The PDK used here is ASAP7 with modified .lib files: the timing, capacitance and power values were changed, while the .lef, .gds and wire RC files are unchanged. All results below are for the modified .lib, and differ from what the original PDK gives.

## src/rtl/pending_enc_pkg.sv

```systemverilog
// Shared types and helpers for pending_req_encoder.
// PENDING_ENC_ROUND_ROBIN_EN selects rotating priority.
package pending_enc_pkg;

  localparam int N_DEF = 32;

  typedef enum logic {
    IDLE  = 1'b0,
    OFFER = 1'b1
  } state_e;

  function automatic logic [6:0] popcount(
    input logic [63:0] v
  );
    logic [6:0] c;
    c = '0;
    for (int i = 0; i < 64; i++)
      c = c + 7'(v[i]);
    return c;
  endfunction

endpackage

```

## src/rtl/prio_encoder.sv

```systemverilog
// Priority encoder searching upward from start,
// wrapping at N; lowest offset from start wins.
module prio_encoder #(
  parameter int N  = 32,
  parameter int AW = $clog2(N)
) (
  input  logic [N-1:0]  vec,
  input  logic [AW-1:0] start,
  output logic [AW-1:0] idx,
  output logic          any
);

  logic [AW-1:0] p;

  always_comb begin
    idx = '0;
    any = 1'b0;
    p   = '0;
    // Scan from the far end so the nearest hit is written last.
    for (int k = N - 1; k >= 0; k--) begin
      p = start + AW'(k);
      if (vec[p]) begin
        idx = p;
        any = 1'b1;
      end
    end
  end

endmodule

```

## src/rtl/pending_req_encoder.sv

```systemverilog
// Pending write-request encoder with valid/ready offer.
// PENDING_ENC_ROUND_ROBIN_EN enables rotating priority.
module pending_req_encoder
  import pending_enc_pkg::*;
#(
  parameter int N  = N_DEF,
  parameter int AW = $clog2(N)
) (
  input  logic          clk,
  input  logic          reset,
  input  logic [N-1:0]  req_in,
  input  logic          ready_in,
  output logic [AW-1:0] addr_out,
  output logic          valid_out,
  output logic [AW:0]   pend_count
);

  state_e        state_q, state_d;
  logic [AW-1:0] addr_q, addr_d;
  logic [N-1:0]  pend_q, pend_d;
  logic [AW:0]   cnt_q, cnt_d;
  logic [N-1:0]  clr;
  logic          accept;
  logic [AW-1:0] start;
  logic [AW-1:0] sel_idx;
  logic          sel_any;

  assign accept = (state_q == OFFER) && ready_in;

  always_comb begin
    clr    = accept ? (N'(1) << addr_q) : '0;
    pend_d = (pend_q & ~clr) | req_in;
    cnt_d  = (AW+1)'(popcount(64'(pend_d)));
  end

`ifdef PENDING_ENC_ROUND_ROBIN_EN
  logic [AW-1:0] last_q, last_d;

  // Search starts just past the address granted most recently.
  always_comb begin
    last_d = accept ? addr_q : last_q;
    start  = last_d + AW'(1);
  end

  always_ff @(posedge clk or posedge reset) begin
    if (reset) last_q <= AW'(N - 1);
    else       last_q <= last_d;
  end
`else
  assign start = '0;
`endif

  prio_encoder #(
    .N  (N),
    .AW (AW)
  ) u_prio (
    .vec   (pend_d),
    .start (start),
    .idx   (sel_idx),
    .any   (sel_any)
  );

  always_comb begin
    state_d = state_q;
    addr_d  = addr_q;
    unique case (state_q)
      IDLE: begin
        if (sel_any) begin
          state_d = OFFER;
          addr_d  = sel_idx;
        end
      end
      OFFER: begin
        if (accept) begin
          if (sel_any) addr_d  = sel_idx;
          else         state_d = IDLE;
        end
      end
      default: state_d = IDLE;
    endcase
  end

  always_ff @(posedge clk or posedge reset) begin
    if (reset) begin
      state_q <= IDLE;
      addr_q  <= '0;
      pend_q  <= '0;
      cnt_q   <= '0;
    end else begin
      state_q <= state_d;
      addr_q  <= addr_d;
      pend_q  <= pend_d;
      cnt_q   <= cnt_d;
    end
  end

  assign valid_out  = (state_q == OFFER);
  assign addr_out   = addr_q;
  assign pend_count = cnt_q;

endmodule

```

## config.mk

```make
export PLATFORM = asap7
export DESIGN_NAME = pending_req_encoder
export DESIGN_NICKNAME = d
export VERILOG_FILES = /design/src/rtl/pending_enc_pkg.sv /design/src/rtl/prio_encoder.sv /design/src/rtl/pending_req_encoder.sv
export SDC_FILE = /design/constraint.sdc
export NUM_CORES = 1
export LEC_CHECK = 0
export BUFFER_PORTS_ARGS = -buffer_cell BUFx2_ASAP7_75t_R
export CORE_UTILIZATION = 59
export CORNER = WC
export DETAILED_ROUTE_END_ITERATION = 8
export GPL_TIMING_DRIVEN = 0
export PLACE_DENSITY = 0.82
export SLEW_MARGIN = 0
export SYNTH_ARGS = -nofsm -noshare
export SYNTH_HDL_FRONTEND = slang
export SYNTH_SLANG_ARGS = --single-unit
export WC_NLDM_LIB_FILES = /design/modified/asap7sc7p5t_AO_RVT_SS_nldm_211120.lib /design/modified/asap7sc7p5t_INVBUF_RVT_SS_nldm_220122.lib /design/modified/asap7sc7p5t_OA_RVT_SS_nldm_211120.lib /design/modified/asap7sc7p5t_SIMPLE_RVT_SS_nldm_211120.lib /design/modified/asap7sc7p5t_SEQ_RVT_SS_nldm_220123.lib
```

## constraint.sdc

```tcl
# times in ps, capacitances in fF
create_clock -name clk -period 770 [get_ports clk]
set_input_delay 38.5 -clock clk [delete_from_list [all_inputs] [get_ports clk]]
set_output_delay 38.5 -clock clk [all_outputs]
set_load 2 [all_outputs]
```

## asap7_excerpts/config.mk

```make
# From asap7/config.mk (excerpt)
# A value set with ?= is a default, which the design's own settings replace.
export DONT_USE_CELLS          = *x1p*_ASAP7* *xp*_ASAP7*
export DONT_USE_CELLS          += SDF* ICG*
export MIN_ROUTING_LAYER       ?= M2
export MIN_CLK_ROUTING_LAYER   ?= M4
export MAX_ROUTING_LAYER       ?= M7
```

## asap7_excerpts/tech.lef

```lef
# From asap7/lef/asap7_tech_1x_201209.lef (excerpt)
LAYER M2
  TYPE ROUTING ;
  DIRECTION HORIZONTAL ;
  WIDTH 0.018 ;
  PITCH 0.045 0.036 ;
END M2
LAYER M3
  TYPE ROUTING ;
  DIRECTION VERTICAL ;
  PITCH 0.036 ;
  WIDTH 0.018 ;
END M3
LAYER M4
  TYPE ROUTING ;
  DIRECTION HORIZONTAL ;
  PITCH 0.048 ;
  WIDTH 0.024 ;
END M4
LAYER M5
  TYPE ROUTING ;
  DIRECTION VERTICAL ;
  PITCH 0.048 ;
  WIDTH 0.024 ;
END M5
LAYER M6
  TYPE ROUTING ;
  DIRECTION HORIZONTAL ;
  PITCH 0.064 ;
  WIDTH 0.032 ;
END M6
LAYER M7
  TYPE ROUTING ;
  DIRECTION VERTICAL ;
  PITCH 0.064 ;
  WIDTH 0.032 ;
  TYPE ROUTING ;
  DIRECTION VERTICAL ;
END M7
# From asap7/lef/asap7sc7p5t_28_R_1x_220121a.lef (excerpt)
SITE asap7sc7p5t
  CLASS CORE ;
  SIZE 0.054 BY 0.270 ;
END asap7sc7p5t
```

## asap7_excerpts/setRC.tcl

```tcl
# From asap7/setRC.tcl (excerpt)
# kohm/um and fF/um, for estimates until the routed wires are extracted.
set_layer_rc -layer M2 -resistance 4.62311E-02 -capacitance 1.84542E-01
set_layer_rc -layer M3 -resistance 3.63251E-02 -capacitance 1.53955E-01
set_layer_rc -layer M4 -resistance 2.03083E-02 -capacitance 1.89434E-01
set_layer_rc -layer M5 -resistance 1.93005E-02 -capacitance 1.71593E-01
set_layer_rc -layer M6 -resistance 1.18619E-02 -capacitance 1.76146E-01
set_layer_rc -layer M7 -resistance 1.25311E-02 -capacitance 1.47030E-01
set_wire_rc -signal -resistance 3.23151E-02 -capacitance 1.73323E-01
set_wire_rc -clock -resistance 5.13971E-02 -capacitance 1.44549E-01
```

## asap7_excerpts/modified/cells.lib

```liberty
/* Modified .lib (not the original ASAP7 values) */
/* An excerpt, not the whole library; the values are the modified ones that the flow read. Cells:
   for some kinds of gate, the type with the most total area after synthesis of run 1. It also
   covers part of the worst setup path after synthesis of run 1. Delay tables are given for some
   arcs of that path, cut to the rows and columns near its slews and loads. Of an arc's conditions,
   only those that set its delay on the path are kept. Further tables are examples, with their first
   few index points only. Units and nominal conditions, the same in each file, are given once.
   Everything else is left out. */
/* /design/modified/asap7sc7p5t_AO_RVT_SS_nldm_211120.lib (modified) */
library (asap7sc7p5t_AO_RVT_SS_nldm_211120) {
  delay_model : table_lookup;
  capacitive_load_unit (1,ff);
  leakage_power_unit : "1pW";
  time_unit : "1ps";
  voltage_unit : "1V";
  nom_voltage : 0.63;
  lu_table_template (delay_template_7x7_x1) {
    variable_1 : input_net_transition;
    variable_2 : total_output_net_capacitance;
  }
  cell (AO21x1_ASAP7_75t_R) {
    area : 0.08748;
    pin (Y) {
      direction : output;
      function : "(A1 * A2) + (B)";
      max_capacitance : 46.08;
      timing () {
        related_pin : "A1";
        timing_sense : positive_unate;
        timing_type : combinational;
        cell_rise (delay_template_7x7_x1) {
          index_1 ("40, 80");
          index_2 ("0.72, 1.44, 2.88");
          values ( \
            "34.1959, 39.7125, 49.8598", \
            "40.9814, 46.5703, 56.8758" \
          );
        }
      }
    }
    pin (A1) {
      direction : input;
      capacitance : 0.550521;
    }
    pin (A2) {
      direction : input;
      capacitance : 0.56523;
    }
    pin (B) {
      direction : input;
      capacitance : 0.566181;
    }
  }
  cell (AOI21x1_ASAP7_75t_R) {
    area : 0.11664;
    leakage_power () {
      value : 1121.44;
    }
    pin (Y) {
      direction : output;
      function : "(!A1 * !B) + (!A2 * !B)";
      max_capacitance : 23.04;
    }
    pin (A1) {
      direction : input;
      capacitance : 1.10151;
    }
    pin (A2) {
      direction : input;
      capacitance : 0.947327;
    }
    pin (B) {
      direction : input;
      capacitance : 1.14099;
    }
  }
}
/* /design/modified/asap7sc7p5t_INVBUF_RVT_SS_nldm_220122.lib (modified) */
library (asap7sc7p5t_INVBUF_RVT_SS_nldm_211120) {
  lu_table_template (delay_template_7x7_x1) {
    variable_1 : input_net_transition;
    variable_2 : total_output_net_capacitance;
  }
  power_lut_template (power_template_7x7_x1) {
    variable_1 : input_transition_time;
    variable_2 : total_output_net_capacitance;
  }
  cell (BUFx3_ASAP7_75t_R) {
    area : 0.08748;
    leakage_power () {
      value : 1725.6;
    }
    pin (Y) {
      direction : output;
      function : "A";
      max_capacitance : 92.16;
      timing () {
        related_pin : "A";
        timing_sense : positive_unate;
        timing_type : combinational;
        cell_rise (delay_template_7x7_x1) {
          index_1 ("5, 10, 20, 40");
          index_2 ("2.88, 5.76, 11.52");
          values ( \
            "14.7246, 18.6055, 25.9408", \
            "15.7433, 19.6317, 26.9705", \
            "17.9087, 21.7917, 29.1279", \
            "21.8228, 25.6884, 33.0193" \
          );
        }
      }
    }
    pin (A) {
      direction : input;
      capacitance : 0.458411;
    }
  }
  cell (INVx1_ASAP7_75t_R) {
    area : 0.04374;
    leakage_power () {
      value : 551.583;
    }
    pin (Y) {
      direction : output;
      function : "!A";
      max_capacitance : 46.08;
      timing () {
        related_pin : "A";
        timing_sense : negative_unate;
        timing_type : combinational;
        cell_fall (delay_template_7x7_x1) {
          index_1 ("20, 40, 80");
          index_2 ("0.72, 1.44");
          values ( \
            "7.85957, 10.1853", \
            "10.5981, 13.8848", \
            "14.2925, 19.0304" \
          );
        }
      }
      internal_power () {
        related_pin : "A";
        rise_power (power_template_7x7_x1) {
          index_1 ("5, 10, 20");
          index_2 ("0.72, 1.44");
          values ( \
            "0.07095, 0.0720453", \
            "0.0689218, 0.070483", \
            "0.0665979, 0.0676772" \
          );
        }
      }
    }
    pin (A) {
      direction : input;
      capacitance : 0.410924;
    }
  }
}
/* /design/modified/asap7sc7p5t_OA_RVT_SS_nldm_211120.lib (modified) */
library (asap7sc7p5t_OA_RVT_SS_nldm_211120) {
  lu_table_template (delay_template_7x7_x1) {
    variable_1 : input_net_transition;
    variable_2 : total_output_net_capacitance;
  }
  cell (OA211x2_ASAP7_75t_R) {
    area : 0.11664;
    pin (Y) {
      direction : output;
      function : "(A1 * B * C) + (A2 * B * C)";
      max_capacitance : 92.16;
      timing () {
        related_pin : "C";
        timing_sense : positive_unate;
        timing_type : combinational;
        when : "(A1 * !A2 * B)";
        cell_rise (delay_template_7x7_x1) {
          index_1 ("5, 10, 20");
          index_2 ("1.44, 2.88");
          values ( \
            "31.9335, 37.2033", \
            "32.9757, 38.2476", \
            "34.7799, 40.0598" \
          );
        }
      }
    }
    pin (A1) {
      direction : input;
      capacitance : 0.316763;
    }
    pin (A2) {
      direction : input;
      capacitance : 0.336982;
    }
    pin (B) {
      direction : input;
      capacitance : 0.255459;
    }
    pin (C) {
      direction : input;
      capacitance : 0.262609;
    }
  }
  cell (OA21x2_ASAP7_75t_R) {
    area : 0.10206;
    leakage_power () {
      value : 1322.71;
    }
    pin (Y) {
      direction : output;
      function : "(A1 * B) + (A2 * B)";
      max_capacitance : 92.16;
    }
    pin (A1) {
      direction : input;
      capacitance : 0.359104;
    }
    pin (A2) {
      direction : input;
      capacitance : 0.380047;
    }
    pin (B) {
      direction : input;
      capacitance : 0.372126;
    }
  }
}
/* /design/modified/asap7sc7p5t_SIMPLE_RVT_SS_nldm_211120.lib (modified) */
library (asap7sc7p5t_SIMPLE_RVT_SS_nldm_211120) {
  lu_table_template (delay_template_7x7_x1) {
    variable_1 : input_net_transition;
    variable_2 : total_output_net_capacitance;
  }
  power_lut_template (power_template_7x7_x1) {
    variable_1 : input_transition_time;
    variable_2 : total_output_net_capacitance;
  }
  cell (AND2x2_ASAP7_75t_R) {
    area : 0.08748;
    pin (Y) {
      direction : output;
      function : "(A * B)";
      max_capacitance : 92.16;
      timing () {
        related_pin : "A";
        timing_sense : positive_unate;
        timing_type : combinational;
        cell_fall (delay_template_7x7_x1) {
          index_1 ("10, 20, 40");
          index_2 ("1.44, 2.88");
          values ( \
            "23.2069, 26.7148", \
            "25.8286, 29.3448", \
            "31.3104, 34.8134" \
          );
        }
      }
    }
    pin (A) {
      direction : input;
      capacitance : 0.366947;
    }
    pin (B) {
      direction : input;
      capacitance : 0.402118;
    }
  }
  cell (AND4x1_ASAP7_75t_R) {
    area : 0.10206;
    leakage_power () {
      value : 650.198;
    }
    pin (Y) {
      direction : output;
      function : "(A * B * C * D)";
      max_capacitance : 46.08;
    }
    pin (A) {
      direction : input;
      capacitance : 0.45351;
    }
    pin (B) {
      direction : input;
      capacitance : 0.418972;
    }
    pin (C) {
      direction : input;
      capacitance : 0.415993;
    }
    pin (D) {
      direction : input;
      capacitance : 0.431714;
    }
  }
  cell (FAx1_ASAP7_75t_R) {
    area : 0.20412;
    leakage_power () {
      value : 1810.66;
    }
    pin (CON) {
      direction : output;
      function : "(!A * !B) + (!A * !CI) + (!B * !CI)";
      max_capacitance : 46.08;
      timing () {
        related_pin : "CI";
        timing_sense : negative_unate;
        timing_type : combinational;
        when : "(A * !B)";
        cell_fall (delay_template_7x7_x1) {
          index_1 ("5, 10, 20");
          index_2 ("1.44, 2.88");
          values ( \
            "15.8976, 23.5707", \
            "16.8895, 24.6298", \
            "18.82, 26.5612" \
          );
        }
      }
      internal_power () {
        related_pin : "CI";
        when : "(!A * B)";
        rise_power (power_template_7x7_x1) {
          index_1 ("5, 10");
          index_2 ("0.72, 1.44, 2.88");
          values ( \
            "0.183715, 0.184369, 0.18523", \
            "0.182595, 0.183725, 0.184801" \
          );
        }
      }
    }
    pin (SN) {
      direction : output;
      function : "(A * B * !CI) + (A * !B * CI) + (!A * B * CI) + (!A * !B * !CI)";
      max_capacitance : 46.08;
    }
    pin (A) {
      direction : input;
      capacitance : 1.17699;
    }
    pin (B) {
      direction : input;
      capacitance : 1.28784;
    }
    pin (CI) {
      direction : input;
      capacitance : 0.97727;
    }
  }
  cell (NAND2x1_ASAP7_75t_R) {
    area : 0.08748;
    leakage_power () {
      value : 591.542;
    }
    pin (Y) {
      direction : output;
      function : "(!A) + (!B)";
      max_capacitance : 46.08;
      timing () {
        related_pin : "A";
        timing_sense : negative_unate;
        timing_type : combinational;
        cell_rise (delay_template_7x7_x1) {
          index_1 ("5, 10");
          index_2 ("0.72, 1.44, 2.88");
          values ( \
            "13.8885, 18.2924, 26.9145", \
            "15.414, 19.8557, 28.5137" \
          );
        }
      }
    }
    pin (A) {
      direction : input;
      capacitance : 0.73067;
    }
    pin (B) {
      direction : input;
      capacitance : 0.730311;
    }
  }
  cell (NOR2x1_ASAP7_75t_R) {
    area : 0.08748;
    leakage_power () {
      value : 1122.6;
    }
    pin (Y) {
      direction : output;
      function : "(!A * !B)";
      max_capacitance : 46.08;
      timing () {
        related_pin : "A";
        timing_sense : negative_unate;
        timing_type : combinational;
        cell_rise (delay_template_7x7_x1) {
          index_1 ("5, 10, 20");
          index_2 ("0.72, 1.44");
          values ( \
            "9.4824, 12.6445", \
            "10.5922, 13.7778", \
            "12.5135, 15.7228" \
          );
        }
      }
    }
    pin (A) {
      direction : input;
      capacitance : 0.676948;
    }
    pin (B) {
      direction : input;
      capacitance : 0.688071;
    }
  }
  cell (OR4x1_ASAP7_75t_R) {
    area : 0.10206;
    leakage_power () {
      value : 444.168;
    }
    pin (Y) {
      direction : output;
      function : "(A) + (B) + (C) + (D)";
      max_capacitance : 46.08;
      timing () {
        related_pin : "A";
        timing_sense : positive_unate;
        timing_type : combinational;
        cell_rise (delay_template_7x7_x1) {
          index_1 ("5, 10");
          index_2 ("0.72, 1.44");
          values ( \
            "15.6599, 19.624", \
            "17.1822, 21.1471" \
          );
        }
      }
    }
    pin (A) {
      direction : input;
      capacitance : 0.520749;
    }
    pin (B) {
      direction : input;
      capacitance : 0.479287;
    }
    pin (C) {
      direction : input;
      capacitance : 0.475502;
    }
    pin (D) {
      direction : input;
      capacitance : 0.493449;
    }
  }
  cell (TIEHIx1_ASAP7_75t_R) {
    area : 0.04374;
    leakage_power () {
      value : 0.530404;
    }
    pin (H) {
      direction : output;
      function : "1";
    }
  }
  cell (XNOR2x2_ASAP7_75t_R) {
    area : 0.16038;
    leakage_power () {
      value : 1607.18;
    }
    pin (Y) {
      direction : output;
      function : "(A * B) + (!A * !B)";
      max_capacitance : 92.16;
      timing () {
        related_pin : "A";
        timing_sense : positive_unate;
        timing_type : combinational;
        when : "B";
        cell_rise (delay_template_7x7_x1) {
          index_1 ("5, 10, 20");
          index_2 ("1.44, 2.88");
          values ( \
            "24.8139, 29.3934", \
            "25.8437, 30.4248", \
            "27.8734, 32.446" \
          );
        }
      }
    }
    pin (A) {
      direction : input;
      capacitance : 0.839038;
    }
    pin (B) {
      direction : input;
      capacitance : 0.798676;
    }
  }
}
/* /design/modified/asap7sc7p5t_SEQ_RVT_SS_nldm_220123.lib (modified) */
library (asap7sc7p5t_SEQ_RVT_SS_nldm_220123) {
  lu_table_template (delay_template_7x7) {
    variable_1 : input_net_transition;
    variable_2 : total_output_net_capacitance;
  }
  power_lut_template (passive_power_template_7x1) {
    variable_1 : input_transition_time;
  }
  cell (DFFASRHQNx1_ASAP7_75t_R) {
    area : 0.37908;
    leakage_power () {
      value : 2763.03;
    }
    pin (QN) {
      direction : output;
      function : "IQN";
      max_capacitance : 46.08;
      timing () {
        related_pin : "CLK";
        timing_sense : non_unate;
        timing_type : rising_edge;
        cell_fall (delay_template_7x7) {
          index_1 ("5, 10");
          index_2 ("0.72, 1.44");
          values ( \
            "77.9349, 87.0074", \
            "79.7121, 88.8051" \
          );
        }
      }
    }
    pin (CLK) {
      direction : input;
      capacitance : 0.303787;
      internal_power () {
        when : "(!D * !RESETN * !SETN * !QN)";
        rise_power (passive_power_template_7x1) {
          index_1 ("5, 10");
          values ( \
            "0.169814, 0.168557" \
          );
        }
      }
    }
    pin (D) {
      direction : input;
      capacitance : 0.369468;
    }
    pin (RESETN) {
      direction : input;
      capacitance : 0.492817;
    }
    pin (SETN) {
      direction : input;
      capacitance : 0.718487;
    }
    ff (IQN,IQNN) {
      clear : "!SETN";
      clocked_on : "CLK";
      next_state : "!D";
      preset : "!RESETN";
    }
  }
}
```

The following results are with the modified .lib, not the original.
# Word-level counts from Yosys, hierarchy flattened
# Cells that the tools add are included.
[word_totals]
mem_count = 0
ram_bits = 0
inputBits = 35
latchBits = 0
ff_bits = 44
out_inout_bits = 12
romBits = 0
[op_classes]
div_mod_pow = 0
shift = 1
reduce_logical = 1
muxes = 71
n_bitwise = 4
add_sub_neg = 31
n_eq_ne = 1
order_cmp = 0
mul = 0
[op_table]
columns = ["op", "count"]
rows = [
  ["$mux 5", 34],
  ["$add 6x1->6", 26],
  ["$mux 1", 34],
  ["$and 32x32->32", 1],
  ["$mux 32", 1],
  ["$not 32->32", 1],
  ["$or 32x32->32", 1],
  ["$shl 1x5->32 const A", 1],
  ["$pmux 5 s2", 1],
  ["$add 5x1->6", 1],
  ["$add 4x1->5", 1],
  ["$add 3x1->4", 1],
  ["$add 2x1->3", 1],
  ["$add 1x1->2", 1],
  ["$ne 2x1->1 const B", 1],
  ["$pmux 1 s2", 1],
  ["$logic_and 1x1->1", 1],
  ["$not 1->1", 1],
]

# Logic depth before layout (Yosys ltp)
# Gate-level depths: netlist of run 1.
[logic_depth]
ltp_word = 40
depth_mapped = 27
ltp_nobuf = 23

# By module
# A second synthesis of run 1 with hierarchy kept.
[hier_totals]
cells_unflattened = 1080
area_unflattened_um2 = 117.165
[by_module_without_submodules]
columns = ["mod", "instances", "cells_each", "seq_area_each_um2", "area_per_inst_um2"]
rows = [
  ["prio_encoder", 1, 819, 0.000, 79.126],
  ["pending_req_encoder", 1, 261, 16.680, 38.039],
]

# Worst setup path after synthesis of run 1
# OpenSTA, ideal clock, no wires.
[synth_timing]
kind = "flip-flop to flip-flop"
start = "register state_q, in the netlist valid_out"
end = "register cnt_q[4], in the netlist pend_count[4]"
setup_slack_ps = 43.1
n_path_buf = 5
arrival_time_ps = 696.2
setup_time_ps = 30.7
stages_incl_launch_ff = 28
cell_sequence = "DFFASRHQNx1 > BUFx4f > INVx5 > AND4x1 > BUFx3 > AND4x1 > OA21x2 > BUFx2 > FAx1 > INVx1 > FAx1 > INVx1 > FAx1 > INVx1 > FAx1 > INVx1 > FAx1 > INVx1 > FAx1 > AND2x2 > FAx1 > AO21x1 > OAI21x1 > AND4x1 > BUFx2 > INVx1 > OA211x2 > BUFx2"
[synth_between]
elab_chain_len = 36
[synth_rtl]
columns = ["element", "line_no", "text"]
rows = [
  ["start: declaration", "pending_req_encoder.sv:18", "state_e state_q, state_d;"],
  ["start signal: assignment", "pending_req_encoder.sv:90", "state_q <= state_d;"],
  ["$logic_and 1x1->1 (*)", "pending_req_encoder.sv:28", "assign accept = (state_q == OFFER) && ready_in;"],
  ["$mux 32 (*)", "pending_req_encoder.sv:31", "clr = accept ? (N'(1) << addr_q) : '0;"],
  ["$not 32->32 (*)", "pending_req_encoder.sv:32", "pend_d = (pend_q & ~clr) | req_in;"],
  ["$and 32x32->32 (*)", "pending_req_encoder.sv:32", ""],
  ["$or 32x32->32 (*)", "pending_req_encoder.sv:32", ""],
  ["$add 1x1->2", "pending_enc_pkg.sv:18", "c = c + 7'(v[i]);"],
  ["$add 2x1->3", "pending_enc_pkg.sv:18", ""],
  ["$add 3x1->4", "pending_enc_pkg.sv:18", ""],
  ["$add 4x1->5", "pending_enc_pkg.sv:18", ""],
  ["$add 5x1->6", "pending_enc_pkg.sv:18", ""],
  ["$add 6x1->6 (25 in series)", "pending_enc_pkg.sv:18", ""],
  ["$add 6x1->6 (*)", "pending_enc_pkg.sv:18", ""],
  ["named net cnt_d[4]", "pending_req_encoder.sv:21", "logic [AW:0] cnt_q, cnt_d;"],
  ["end signal: assignment", "pending_req_encoder.sv:93", "cnt_q <= cnt_d;"],
  ["end: declaration", "pending_req_encoder.sv:21", ""],
]
# The timed path passes the listed nets; every way through them passes the cells marked *.
# A chain may end at the register's enable or synchronous reset.

# Worst setup path after layout of run 1
[layout_timing]
start = "register state_q, in the netlist valid_out"
end = "register cnt_q[3], in the netlist pend_count[3]"
# The elaborated chain is that of the path after synthesis.

# The excerpt's cells in the synthesized netlist of run 1
[synth_cells_by_type]
columns = ["cell", "count", "total_area_um2"]
rows = [
  ["DFFASRHQNx1", 44, 16.680],
  ["FAx1", 24, 4.899],
  ["INVx1", 79, 3.455],
  ["NAND2x1", 18, 1.575],
  ["AND4x1", 15, 1.531],
  ["AOI21x1", 12, 1.400],
  ["AO21x1", 14, 1.225],
  ["NOR2x1", 14, 1.225],
  ["OA21x2", 11, 1.123],
  ["OA211x2", 8, 0.933],
  ["BUFx3", 10, 0.875],
  ["OR4x1", 8, 0.816],
  ["XNOR2x2", 5, 0.802],
  ["AND2x2", 7, 0.612],
  ["TIEHIx1", 1, 0.044],
  ["other types (30)", 94, 10.541],
  ["total", 364, 47.735],
]

# Slew, load and delay along the worst setup path after synthesis of run 1
# OpenSTA, ideal clock, no wires.
[synth_path_start]
kind = "flip-flop to flip-flop"
launch_clk_at_ps = 0.0
[synth_arcs]
columns = ["cell", "pins", "edge_in_out", "input_slew_ps", "fanout", "output_load_fF", "cell_delay_ps"]
rows = [
  ["DFFASRHQNx1", "CLK -> QN", "rise -> fall", 0.0, 1, 0.74, 76.4],
  ["BUFx4f", "A -> Y", "fall -> fall", 34.2, 7, 5.04, 23.1],
  ["INVx5", "A -> Y", "fall -> rise", 11.7, 9, 5.44, 8.5],
  ["AND4x1", "A -> Y", "rise -> rise", 11.3, 1, 0.46, 28.2],
  ["BUFx3", "A -> Y", "rise -> rise", 14.4, 8, 6.68, 21.8],
  ["AND4x1", "D -> Y", "rise -> rise", 21.8, 1, 0.38, 32.3],
  ["OA21x2", "A2 -> Y", "rise -> rise", 13.6, 1, 0.40, 22.8],
  ["BUFx2", "A -> Y", "rise -> rise", 9.9, 4, 2.53, 17.6],
  ["FAx1", "CI -> CON", "rise -> fall", 14.0, 4, 2.41, 22.9],
  ["FAx1", "CON -> SN", "fall -> rise", 38.8, 1, 0.41, 14.6],
  ["INVx1", "A -> Y", "rise -> fall", 27.0, 1, 1.29, 10.9],
  ["FAx1", "B -> CON", "fall -> rise", 11.5, 4, 2.36, 32.7],
  ["[8 not listed]", "-", "-", "-", "-", "-", "-"],
  ["FAx1", "CI -> SN", "rise -> fall", 11.6, 1, 0.41, 29.0],
  ["INVx1", "A -> Y", "fall -> rise", 19.5, 1, 0.97, 9.9],
  ["FAx1", "CI -> SN", "rise -> fall", 11.8, 2, 1.20, 43.6],
  ["AND2x2", "A -> Y", "fall -> fall", 31.2, 1, 0.98, 27.8],
  ["FAx1", "CI -> CON", "fall -> rise", 10.0, 3, 2.45, 31.1],
  ["AO21x1", "A1 -> Y", "rise -> rise", 60.2, 1, 0.82, 38.4],
  ["OAI21x1", "B -> Y", "rise -> fall", 21.3, 2, 0.74, 13.5],
  ["AND4x1", "D -> Y", "fall -> fall", 19.8, 1, 0.39, 19.9],
  ["BUFx2", "A -> Y", "fall -> fall", 7.5, 2, 0.78, 15.3],
  ["INVx1", "A -> Y", "fall -> rise", 6.8, 1, 0.26, 4.5],
  ["OA211x2", "C -> Y", "rise -> rise", 4.6, 1, 0.40, 28.0],
  ["BUFx2", "A -> Y", "rise -> rise", 12.4, 1, 0.37, 13.5],
]
[synth_capture]
arrival_time_ps = 696.2
required_ps = 739.3
setup_slack_ps = 43.1

The following results are with the modified .lib, not the original.
==> results.txt, run 1 <==
----------------------------------------------------
[Critical path]
  Master of the slowest instance on the critical path ... DFFASRHQNx1_ASAP7_75t_R
  Setup slack of the worst register-to-register path ... around 32 ps
  Buffers and inverters on the worst path ... 8
  Worst Setup End Kind ... register
  Startpoint class of the critical path ... register
  CP arrival ... 751 ps
  Critical-path cell list ... BUFx6f, INVx5, AND4x1, BUFx6f, AND4x1, OA21x2, FAx1, INVx1, FAx1, INVx1, FAx1, INVx1, FAx1, INVx1, FAx1, INVx1, FAx1, AND2x2, FAx1, FAx1, XOR2x2, XNOR2x2, XNOR2x2
  Setup Crit Path Kind ... register to register
  Worst Path Max Fanout ... 9
  Slowest cell delay on critical path ... 88 ps
  Worst reg2reg startpoint ... valid_out
  Worst-case reg-to-reg path depth ... 23
  Crit-path leading delay family ... adder cells
  Endpoint required time on the critical path ... between 700 and 800 ps
  Endpoint of the most critical register-to-register path ... pend_count[3]
  Critical path's most frequent cell ... FAx1_ASAP7_75t_R

[Drt]
  Drt wl/cell ... between 1.5 and 2 um
  M3 routed wirelength ... 508 um
  Total detailed-routing wirelength ... around 960 um
  DRC violations left ... 0
  DR vias/cell ... between 6 and 7
  Number of search-and-repair iterations in the first detailed-routing pass ... 4
  First-iteration detailed-routing DRC count ... about 150
  Remaining number of nets flagged by the antenna check after routing ... 0
  Total routed wire length on the M2 layer ... between 300 and 400 um
  Vias ... approximately 3.5k
  Highest metal layer with signal wires ... M5
  Routed length on M4 ... 108 um

[Placement]
  Area of placed instances ... about 55 sq um
  Number of buffer cells added on primary ports ... between 40 and 50
  Post-place setup slack ... -18.82 ps
  # placed instances ... a little over 500
  Final weighted congestion of routability-driven global placement ... 0.5640
  Hpwl dp ... a little under 800 um

[CTS]
  CTS hold repair buffers ... 0
  Cell chosen for the clock root ... BUFx2_ASAP7_75t_R
  Clock-pin slew reported for the worst setup and hold paths after clock tree synthesis ... 29 ps
  Sinks on Clock Net ... 44
  Bufs on Longest Clock Path ... 2
  Clk Latency, worst-skew pair ... just over 40 ps
  Number of clock buffers inserted by TritonCTS ... 5
  Clock tree from TritonCTS ... done
  CTS H-Tree Depth ... 2

[Synthesis]
  Post-synthesis cell area ... between 40 and 50 sq um
  Synth Register Bits ... 44
  Cells after synthesis ... approximately 360
  Fraction of registers with async set/reset ... 100.0%
  Share of the yosys chip area belonging to registers ... roughly a third
  Mean post-synth cell area ... about 0.13 sq um
  Library cells used by synthesis ... 45
  Warning count from the yosys run ... 1
  Commonest register cell after synthesis ... DFFASRHQNx1_ASAP7_75t_R

[Timing]
  Worst Max-Slew Pin Slew ... roughly 270 ps
  Highest clock rate ... ~1400 MHz
  Max-slew violation total from the final report ... 0
  Fin Clk Skew ... ~4.3 ps
  Number of setup violations in the final report ... 0
  TNS Setup ... 0 ps
  Fin crit period ... ~740 ps
  Worst Slack Setup Final ... approximately 32 ps
  Slew Limit Headroom ... roughly 17%
  Number of hold violations in the final report ... 0
  Unrepaired setup endpoints after global routing ... true
  Final worst-path cycle share ... 95.88%

[Power]
  Worst supply voltage drop on vdd ... 0.5264 mV
  Leak pwr ... ~420 nW
  Power per cell area ... between 1500 and 2000 nW/um^2

[Global route]
  First-pass GRT wire length ... between 1.5 and 2 mm
  GRT overflow ... 0
  Vias in the first global route ... ~3.4k
  Pin count of the biggest net entering global routing ... 45
  Overall track demand over capacity in global routing ... under 10%

[Finish]
  Commonest cells after routing, fill and taps aside ... INVx1_ASAP7_75t_R (77), BUFx2_ASAP7_75t_R (59), DFFASRHQNx1_ASAP7_75t_R (44), TIEHIx1_ASAP7_75t_R (44), BUFx3_ASAP7_75t_R (33)
  Most common cell after layout, fill and taps aside ... INVx1_ASAP7_75t_R
  Share of layout cells above drive strength 1 ... about 36%
  Antenna diodes ... 0
  Synth-to-layout area growth ... 21.26%
  Filler instances ... around 450
  Non-filler cells in the finished layout ... between 500 and 600
  Nets@finish ... about 540
  Post-route cell area ... between 50 and 60 sq um

[Worst hold path]
  Startpoint of the tightest hold check path ... req_in[15]
  End point of the worst hold path ... pend_q[15]
  Path type of the worst min-delay path ... primary input to register
  Number of instances on the worst hold path ... 3

[Floorplan]
  Placeable core region ... roughly 80 sq um
  Starting density of the core ... about three fifths
  IO Count ... 47
  Vertical die dimension ... about 11 um
  # rows ... 33
  DIE WIDTH ... ~11 um
  Die footprint ... ~120 sq um

[Outcome]
  Status ... completed

[Flow run]
  Count of max-cap constraint violations ... 0

----------------------------------------------------
## through the flow
stage                power (W)  utilization, %  hold slack, ps
finish              0.00009375           72.47           4.999
global placement    0.00007186           68.73           53.41
floorplan           0.00006508               -           35.22
detailed placement  0.00007232           68.73           53.61
CTS                 0.00009266           70.32           3.766
global route        0.00009747           72.47           4.035
## cells in the mapped netlist (7+ instances only)
| master | n | area [sq um] |
|---|---|---|
| AND2x2_ASAP7_75t_R | 7 | 0.6124 |
| OA21x2_ASAP7_75t_R | 11 | 1.123 |
| OR4x1_ASAP7_75t_R | 8 | 0.8165 |
| AOI21x1_ASAP7_75t_R | 12 | 1.400 |
| BUFx2_ASAP7_75t_R | 9 | 0.6561 |
| INVx2_ASAP7_75t_R | 11 | 0.6415 |
| FAx1_ASAP7_75t_R | 24 | 4.899 |
| AND5x1_ASAP7_75t_R | 7 | 0.8165 |
| INVx1_ASAP7_75t_R | 79 | 3.455 |
| DFFASRHQNx1_ASAP7_75t_R | 44 | 16.68 |
| OR3x1_ASAP7_75t_R | 8 | 0.6998 |
| NAND2x1_ASAP7_75t_R | 18 | 1.575 |
| OA211x2_ASAP7_75t_R | 8 | 0.9331 |
| NOR2x1_ASAP7_75t_R | 14 | 1.225 |
| AO21x1_ASAP7_75t_R | 14 | 1.225 |
| AND4x1_ASAP7_75t_R | 15 | 1.531 |
| AND3x1_ASAP7_75t_R | 13 | 1.137 |
| BUFx3_ASAP7_75t_R | 10 | 0.8748 |
## kinds of logic (layout without fill, tap and decap cells)
family | count (synthesis) | in the layout | synth area share, %
buf+inv | 118 | 194 | 14.51
xor+xnor | 7 | 7 | 2.352
flops | 44 | 44 | 34.94
fa+ha+maj | 26 | 26 | 10.81
compound gates | 64 | 64 | 15.36
simple gates | 104 | 104 | 21.93
other cells | 1 | 44 | 0.09163
## registers in the layout, summed over array words and instances, names as in the netlist
signal      flops
pend_q         32
pend_count      6
addr_out        5
valid_out       1
## layout make-up
| class | count | area [sq um] | share of cell area (%) |
|---|---|---|---|
| plain buffers | 23 | 2.435 | 4.207 |
| flip-flops and latches | 44 | 16.68 | 28.82 |
| multi-input cells | 201 | 24.28 | 41.94 |
| well taps | 66 | 1.925 | 3.325 |
| repair buffers | 71 | 5.540 | 9.572 |
| inverters | 93 | 4.461 | 7.708 |
| clock buffers | 7 | 0.6415 | 1.108 |
| tie cells | 44 | 1.925 | 3.325 |
## per-layer routing
layer / vias to the layer above / track usage [%]
M7: - / 0
M3: 231 / 20.70
M4: 36 / 1.851
M5: 0 / 3.434
M1: 1310 / -
M6: 0 / 0
M2: 1917 / 21.40
## how the worst max path moves through the flow
| stage | startpoint | end | slack [ps] | cells after the start |
|---|---|---|---|---|
| after CTS | valid_out | pend_count[4] | 3 | 27 |
| after global placement | addr_out[3] | pend_count[4] | -3 | 26 |
| after global routing | addr_out[3] | pend_count[4] | -6 | 26 |
| after detailed placement | addr_out[3] | pend_count[4] | -19 | 26 |
| after floorplan | valid_out | pend_count[4] | 43 | 27 |
| final | valid_out | pend_count[3] | 32 | 23 |
## power breakdown
part / switching [W] / internal [W] / leakage [nW] / total [W]
logic: 0.0000164 / 0.0000157 / 328 / 0.0000323
clock network: 0.0000127 / 0.00000714 / 6.04 / 0.0000198
registers: 0.000000936 / 0.0000406 / 87.0 / 0.0000416
## worst min-delay path: stages
cell                 delay (ps)
BUFx2_ASAP7_75t_R            13
INVx1_ASAP7_75t_R             5
OAI21x1_ASAP7_75t_R          11
## repair_timing
| item | CTS | global route |
|---|---|---|
| endpoints found under the setup margin | 2 | 2 |
| setup buffers | 7 | 18 |
| pin swaps | 5 | 22 |
| resized for setup | 1 | 9 |
(Power assumes the default switching activity.)
==> run 2: changes to the inputs <==
--- a/config.mk
+++ b/config.mk
@@ -5,12 +5,13 @@
 export SDC_FILE = /design/constraint.sdc
 export NUM_CORES = 1
 export LEC_CHECK = 0
-export BUFFER_PORTS_ARGS = -buffer_cell BUFx2_ASAP7_75t_R
-export CORE_UTILIZATION = 59
+export CAP_MARGIN = 20
+export CORE_UTILIZATION = 58
 export CORNER = WC
 export DETAILED_ROUTE_END_ITERATION = 8
+export DONT_BUFFER_PORTS = 1
 export GPL_TIMING_DRIVEN = 0
-export PLACE_DENSITY = 0.82
+export PLACE_DENSITY = 0.79
 export SLEW_MARGIN = 0
 export SYNTH_ARGS = -nofsm -noshare
 export SYNTH_HDL_FRONTEND = slang
==> constraint.sdc (replaced) <==
# times in ps, capacitances in fF
create_clock -name clk -period 660 [get_ports clk]
set_input_delay 33 -clock clk [delete_from_list [all_inputs] [get_ports clk]]
set_output_delay 33 -clock clk [all_outputs]
set_load 2 [all_outputs]
The following results are with the modified .lib, not the original.
==> results.txt, run 2 (synthesized netlist as in run 1, its figures left out) <==
----------------------------------------------------
[Finish]
  Nets@finish ... ~500
  Register with the most flip-flops ... pend_q
  Synth-to-layout area growth ... 17.53%
  Filler instances ... 400
  Share of layout cells above drive strength 1 ... ~32%
  Commonest cells after routing, fill and taps aside ... INVx1_ASAP7_75t_R (77), DFFASRHQNx1_ASAP7_75t_R (44), TIEHIx1_ASAP7_75t_R (44)
  Antenna diodes ... 0
  Most common cell after layout, fill and taps aside ... INVx1_ASAP7_75t_R
  Flip-flop count of the largest register after layout ... 32

[Drt]
  M3 routed wirelength ... between 500 and 600 um
  Vias ... between 3k and 4k
  DR vias/cell ... 6.682
  Total detailed-routing wirelength ... 980 um
  Number of search-and-repair iterations in the first detailed-routing pass ... 4
  Drt wl/cell ... between 1.5 and 2 um
  Routed length on M4 ... 119 um
  DRC violations left ... 0
  Remaining number of nets flagged by the antenna check after routing ... 0
  Total routed wire length on the M2 layer ... just over 300 um
  First-iteration detailed-routing DRC count ... 69

[CTS]
  Cell chosen for the clock root ... BUFx2_ASAP7_75t_R
  Number of clock buffers inserted by TritonCTS ... 5
  Bufs on Longest Clock Path ... 2
  Sinks on Clock Net ... 44
  Clk Latency, worst-skew pair ... 43 ps
  Clock tree from TritonCTS ... done
  CTS H-Tree Depth ... 2
  Clock-pin slew reported for the worst setup and hold paths after clock tree synthesis ... 32 ps

[Placement]
  Final weighted congestion of routability-driven global placement ... 0.5919
  Number of buffer cells added on primary ports ... 0
  Post-place setup slack ... -123.5 ps
  Hpwl dp ... approximately 750 um

[Power]
  Leak pwr ... ~410 nW
  Fraction of power consumed by sequential logic ... between 40% and 50%
  Cell internal power dissipation ... just over 0.00007 W
  Proportion of power drawn by the clock network ... between 20% and 30%
  Net switching component of the power ... ~0.000035 W
  Proportion of power drawn by combinational gates ... 31.3%
  Worst supply voltage drop on vdd ... between 0.7 and 0.8 mV
  Power per cell area ... 1880 nW/um^2
  Net switching share of the total power ... between 30% and 40%

[Timing]
  Unrepaired setup endpoints after global routing ... true
  Final hold slack ... 2.739 ps
  Max-slew violation total from the final report ... 0
  Fin Clk Skew ... about 5 ps
  Worst Max-Slew Pin Slew ... around 270 ps
  Slew Limit Headroom ... between 15 and 20%
  Fin crit period ... around 730 ps
  Number of setup violations in the final report ... 3
  Final worst-path cycle share ... 110.8%
  Highest clock rate ... 1367 MHz
  Worst Slack Setup Final ... -71.46 ps
  Number of hold violations in the final report ... 0

[Floorplan]
  Vertical die dimension ... ~11 um
  DIE WIDTH ... ~11 um
  Placeable core region ... approximately 80 sq um
  IO Count ... 47
  Starting density of the core ... 59.41%
  # rows ... 33
  Die footprint ... 122.6 sq um

[Critical path]
  Critical-path cell list ... BUFx12, BUFx4f, NOR2x1, AND3x1, BUFx2, AOI22x1, INVx1, FAx1, INVx1, FAx1, INVx1, FAx1, INVx1, FAx1, INVx1, FAx1, INVx1, FAx1, AND2x2, FAx1, FAx1, XOR2x2, XNOR2x2, XNOR2x2
  Worst Setup End Kind ... register
  CP arrival ... roughly 750 ps
  Slowest cell delay on critical path ... slightly above 90 ps
  Buffers and inverters on the worst path ... 9
  Critical path's most frequent cell ... FAx1_ASAP7_75t_R
  Endpoint of the most critical register-to-register path ... pend_count[3]
  Setup Crit Path Kind ... register to register
  Worst reg2reg startpoint ... addr_out[3]
  Setup slack of the worst register-to-register path ... -71 ps
  Worst Path Max Fanout ... 5
  Crit. path cell count ... 24
  Master of the slowest instance on the critical path ... DFFASRHQNx1_ASAP7_75t_R
  Endpoint required time on the critical path ... 675 ps
  Crit-path leading delay family ... adder cells
  Startpoint class of the critical path ... register
  Worst-case reg-to-reg path depth ... 24

[Worst hold path]
  End point of the worst hold path ... pend_q[13]
  Number of instances on the worst hold path ... 3
  Startpoint of the tightest hold check path ... req_in[13]
  Path type of the worst min-delay path ... primary input to register

[Global route]
  GRT overflow ... 0
  Pin count of the biggest net entering global routing ... 45
  Overall track demand over capacity in global routing ... between 10% and 20%
  Vias in the first global route ... 3,327
  First-pass GRT wire length ... approximately 1.6 mm

[Outcome]
  Violations in the final reports ... negative setup slack
  Status ... finished with violations

[Flow run]
  Count of max-cap constraint violations ... 0

----------------------------------------------------
## run 2: cell count changes in the layout (fill, tap and decap cells not counted)
| cell | delta |
|---|---|
| BUFx6f_ASAP7_75t_R | +1 |
| NOR2x2_ASAP7_75t_R | +1 |
| INVx2_ASAP7_75t_R | -2 |
| BUFx3_ASAP7_75t_R | -2 |
| BUFx2_ASAP7_75t_R | -27 |
| BUFx4f_ASAP7_75t_R | +1 |
| NOR2x1_ASAP7_75t_R | -1 |
| INVx3_ASAP7_75t_R | +1 |
| INVx4_ASAP7_75t_R | +1 |
## run 2: power by group through the flow
stage	Clock, W	Sequential (W)	Combinational (W)
5_1_grt	0.0000258	0.0000486	0.0000352
3_3_place_gp	0	0.0000495	0.0000295
2_1_floorplan	0	0.0000493	0.0000268
4_1_cts	0.0000242	0.0000484	0.0000323
3_5_place_dp	0	0.0000495	0.0000296
6_report	0.0000240	0.0000484	0.0000330
## run 2: cell type report
cell class	instances	area (sq um)	share of cell area (%)
multi-input cells	201	24.33	43.37
flip-flops and latches	44	16.68	29.73
inverters	93	4.505	8.030
repair buffers	45	3.674	6.549
plain buffers	22	2.420	4.314
well taps	66	1.925	3.430
tie cells	44	1.925	3.430
clock buffers	7	0.6415	1.143
## run 2: tightest hold or removal path, delay by kind of cell
kind / cells / cell delay [ps]
and+or+nand+nor: 1 / 15
buffers and inverters: 2 / 21
## run 2: timing repair
item,in CTS,in global routing
hold buffers,18,2
setup buffers,22,4
pin swaps,31,15
gates cloned,0,0
gates resized for setup,10,0
hold endpoints to repair,16,2
endpoints found under the setup margin,5,4
## run 2: worst max path at each step
| stage | start | to | slack [ps] |
|---|---|---|---|
| 5_1_grt | addr_out[3] | pend_count[3] | -99 |
| 3_5_place_dp | addr_out[1] | pend_count[3] | -123 |
| 3_3_place_gp | addr_out[1] | pend_count[3] | -114 |
| 6_report | addr_out[3] | pend_count[3] | -71 |
| 4_1_cts | addr_out[3] | pend_count[3] | -72 |
| 2_1_floorplan | addr_out[1] | pend_count[3] | -66 |
## run 2: per-stage QoR
stage | utilization [%] | cell area [sq um] | total power, W | std cells | setup TNS (ps)
after global routing | 69.82 | 56.10 | 0.0001096 | 522 | -251.1
after global placement | 64.36 | 51.72 | 0.00007892 | 473 | -320.2
after CTS | 69.32 | 55.70 | 0.0001049 | 517 | -151.2
after detailed placement | 64.36 | 51.72 | 0.00007912 | 473 | -369.6
final | 69.82 | 56.10 | 0.0001054 | 522 | -155.5
after floorplan | - | 49.79 | 0.00007612 | 407 | -147.8
## run 2: per-layer routing
layer / global-route usage, % / vias to the layer above / part of all wire [%]
M1: - / 1256 / -
M2: 22.33 / 1942 / 31
M3: 22.12 / 250 / 53
M4: 2.530 / 38 / 12
M5: 2.287 / 2 / 3.2
M6: 0 / 0 / 0
M7: 0 / - / 0
==> run 3: changes to the inputs <==
--- a/config.mk
+++ b/config.mk
@@ -12,6 +12,7 @@
 export DONT_BUFFER_PORTS = 1
 export GPL_TIMING_DRIVEN = 0
 export PLACE_DENSITY = 0.79
+export REMOVE_ABC_BUFFERS = 1
 export SLEW_MARGIN = 0
 export SYNTH_ARGS = -nofsm -noshare
 export SYNTH_HDL_FRONTEND = slang
The following results are with the modified .lib, not the original.
==> results.txt, run 3 (synthesized netlist as in run 1, its figures left out) <==
----------------------------------------------------
[Worst hold path]
  End point of the worst hold path ... pend_q[27]
  Number of instances on the worst hold path ... 2
  Startpoint of the tightest hold check path ... req_in[27]
  Path type of the worst min-delay path ... primary input to register

[Critical path]
  Worst-case reg-to-reg path depth ... 24
  Critical-path cell list ... BUFx3, BUFx6f, INVx8, AND4x2, AO21x1, NAND2x1, INVx2, FAx1, INVx1, FAx1, INVx1, FAx1, INVx1, FAx1, INVx1, FAx1, INVx1, FAx1, AND2x2, FAx1, FAx1, XOR2x2, XNOR2x2, XNOR2x2
  Worst Path Max Fanout ... 5
  Setup Crit Path Kind ... register to register
  Startpoint class of the critical path ... register
  Critical path's most frequent cell ... FAx1_ASAP7_75t_R
  Master of the slowest instance on the critical path ... DFFASRHQNx1_ASAP7_75t_R
  Endpoint of the most critical register-to-register path ... pend_count[3]
  Endpoint required time on the critical path ... around 670 ps
  Worst reg2reg startpoint ... addr_out[3]
  Worst Setup End Kind ... register
  Slowest cell delay on critical path ... 92 ps
  Setup slack of the worst register-to-register path ... -82 ps
  CP arrival ... 756 ps

[Timing]
  Worst Slack Setup Final ... -82.40 ps
  Number of hold violations in the final report ... 0
  Fin Clk Skew ... approximately 4.4 ps
  Unrepaired setup endpoints after global routing ... true
  Max-slew violation total from the final report ... 0
  Highest clock rate ... between 1000 and 1500 MHz
  TNS Setup ... -184.9 ps
  Fin crit period ... 742.4 ps
  Final hold slack ... just under 0.8 ps
  Worst Max-Slew Pin Slew ... about 270 ps
  Number of setup violations in the final report ... 3
  Slew Limit Headroom ... 17.13%
  Final worst-path cycle share ... 112.5%

[Placement]
  Hpwl dp ... between 700 and 800 um
  Final weighted congestion of routability-driven global placement ... between 0.5 and 0.6
  Area of placed instances ... 49.05 sq um
  Number of buffer cells added on primary ports ... 0

[CTS]
  Number of clock buffers inserted by TritonCTS ... 5
  Clock tree from TritonCTS ... done
  Bufs on Longest Clock Path ... 2
  Cell chosen for the clock root ... BUFx2_ASAP7_75t_R
  CTS H-Tree Depth ... 2
  Sinks on Clock Net ... 44
  Clk Latency, worst-skew pair ... 42 ps
  Clock-pin slew reported for the worst setup and hold paths after clock tree synthesis ... slightly below 30 ps

[Drt]
  Drt wl/cell ... about 2 um
  M3 routed wirelength ... approximately 540 um
  Total routed wire length on the M2 layer ... ~320 um
  Total detailed-routing wirelength ... 1.029 mm
  Remaining number of nets flagged by the antenna check after routing ... 0
  Number of search-and-repair iterations in the first detailed-routing pass ... 4
  First-iteration detailed-routing DRC count ... 168
  DR vias/cell ... between 6 and 7
  Vias ... 3,590
  Routed length on M4 ... around 120 um
  DRC violations left ... 0

[Finish]
  Synth-to-layout area growth ... 16.74%
  Commonest cells after routing, fill and taps aside ... INVx1_ASAP7_75t_R (77), DFFASRHQNx1_ASAP7_75t_R (44), TIEHIx1_ASAP7_75t_R (44)
  Antenna diodes ... 0
  Flip-flop count of the largest register after layout ... 32
  Post-route cell area ... 55.72 sq um
  Nets@finish ... a little over 500
  Share of layout cells above drive strength 1 ... 32.75%
  Register with the most flip-flops ... pend_q
  Most common cell after layout, fill and taps aside ... INVx1_ASAP7_75t_R
  Filler instances ... slightly below 400

[Floorplan]
  Starting density of the core ... 59.41%
  DIE WIDTH ... 11.07 um
  Vertical die dimension ... roughly 11 um
  # rows ... 33
  IO Count ... 47
  Die footprint ... approximately 120 sq um
  Placeable core region ... ~80 sq um

[Power]
  Power per cell area ... approximately 1800 nW/um^2
  Worst supply voltage drop on vdd ... ~0.62 mV
  Leak pwr ... between 300 and 400 nW

[Global route]
  First-pass GRT wire length ... approximately 1.6 mm
  Overall track demand over capacity in global routing ... between 10% and 20%
  Pin count of the biggest net entering global routing ... 45
  GRT overflow ... 0
  Vias in the first global route ... roughly 3.4k

[Outcome]
  Status ... finished with violations
  Violations in the final reports ... negative setup slack

[Flow run]
  Count of max-cap constraint violations ... 0

----------------------------------------------------
==> run 3: power by group <==
| group | switching [W] | total [W] | internal, W | leakage [nW] |
|---|---|---|---|---|
| sequential | 0.00000107 | 0.0000485 | 0.0000473 | 87.0 |
| clock | 0.0000152 | 0.0000198 | 0.00000456 | 3.70 |
| combinational | 0.0000181 | 0.0000335 | 0.0000150 | 301 |
==> run 3: worst max-delay path: cells and delay by family, from the launching register on <==
family | cells | cell delay (ps)
xor gates and xnor gates | 3 | 113
adders and majority gates | 8 | 281
buffers and inverters | 9 | 107
and+or+nand+nor | 3 | 84
DFF | 1 | 92
AOI/OAI and AO/OA | 1 | 35
==> run 3: area by class of cell <==
class	instances	area [sq um]	area share, %
clock buffers	5	0.3645	0.6541
clock inverters	1	0.07290	0.1308
inverters	93	4.461	8.006
multi-input cells	201	24.51	43.98
flip-flops and latches	44	16.68	29.93
well taps	66	1.925	3.454
tie cells	44	1.925	3.454
repair buffers	67	5.788	10.39
==> run 3: metal layers <==
| metal | share of wire [%] | track usage [%] | vias up |
|---|---|---|---|
| M6 | 0 | 0 | 0 |
| M7 | 0 | 0 | - |
| M4 | 12 | 2.464 | 40 |
| M5 | 4.6 | 3.379 | 0 |
| M3 | 52 | 22.12 | 296 |
| M2 | 31 | 22.76 | 2000 |
| M1 | - | - | 1254 |
==> run 3: stage by stage <==
stage	util, %	worst slack, ps	total power [W]	cells
floorplan	-	-111.8	0.00007362	382
global placement	61.04	-174.1	0.00007633	448
detailed placement	61.04	-191.1	0.00007670	448
CTS	67.01	-90.81	0.0001001	502
global route	69.35	-115.8	0.0001061	521
finish	69.35	-82.40	0.0001017	521
==> run 3: repair_timing <==
action | 4_1_cts | 5_1_grt
resized for setup | 10 | 7
endpoints found under the setup margin | 6 | 5
setup buffers | 28 | 13
hold buffers | 20 | 7
hold endpoints to repair | 19 | 7
cloned | 0 | 0
pin swaps | 23 | 22
==> run 3: worst max path at each step <==
stage	start	end	depth (start not counted)	slack, ps
floorplan	addr_out[3]	pend_count[3]	21	-112
finish	addr_out[3]	pend_count[3]	24	-82
CTS	addr_out[3]	pend_count[3]	24	-91
detailed placement	addr_out[1]	pend_count[3]	22	-191
global placement	addr_out[1]	pend_count[3]	22	-174
global route	addr_out[3]	pend_count[3]	24	-116
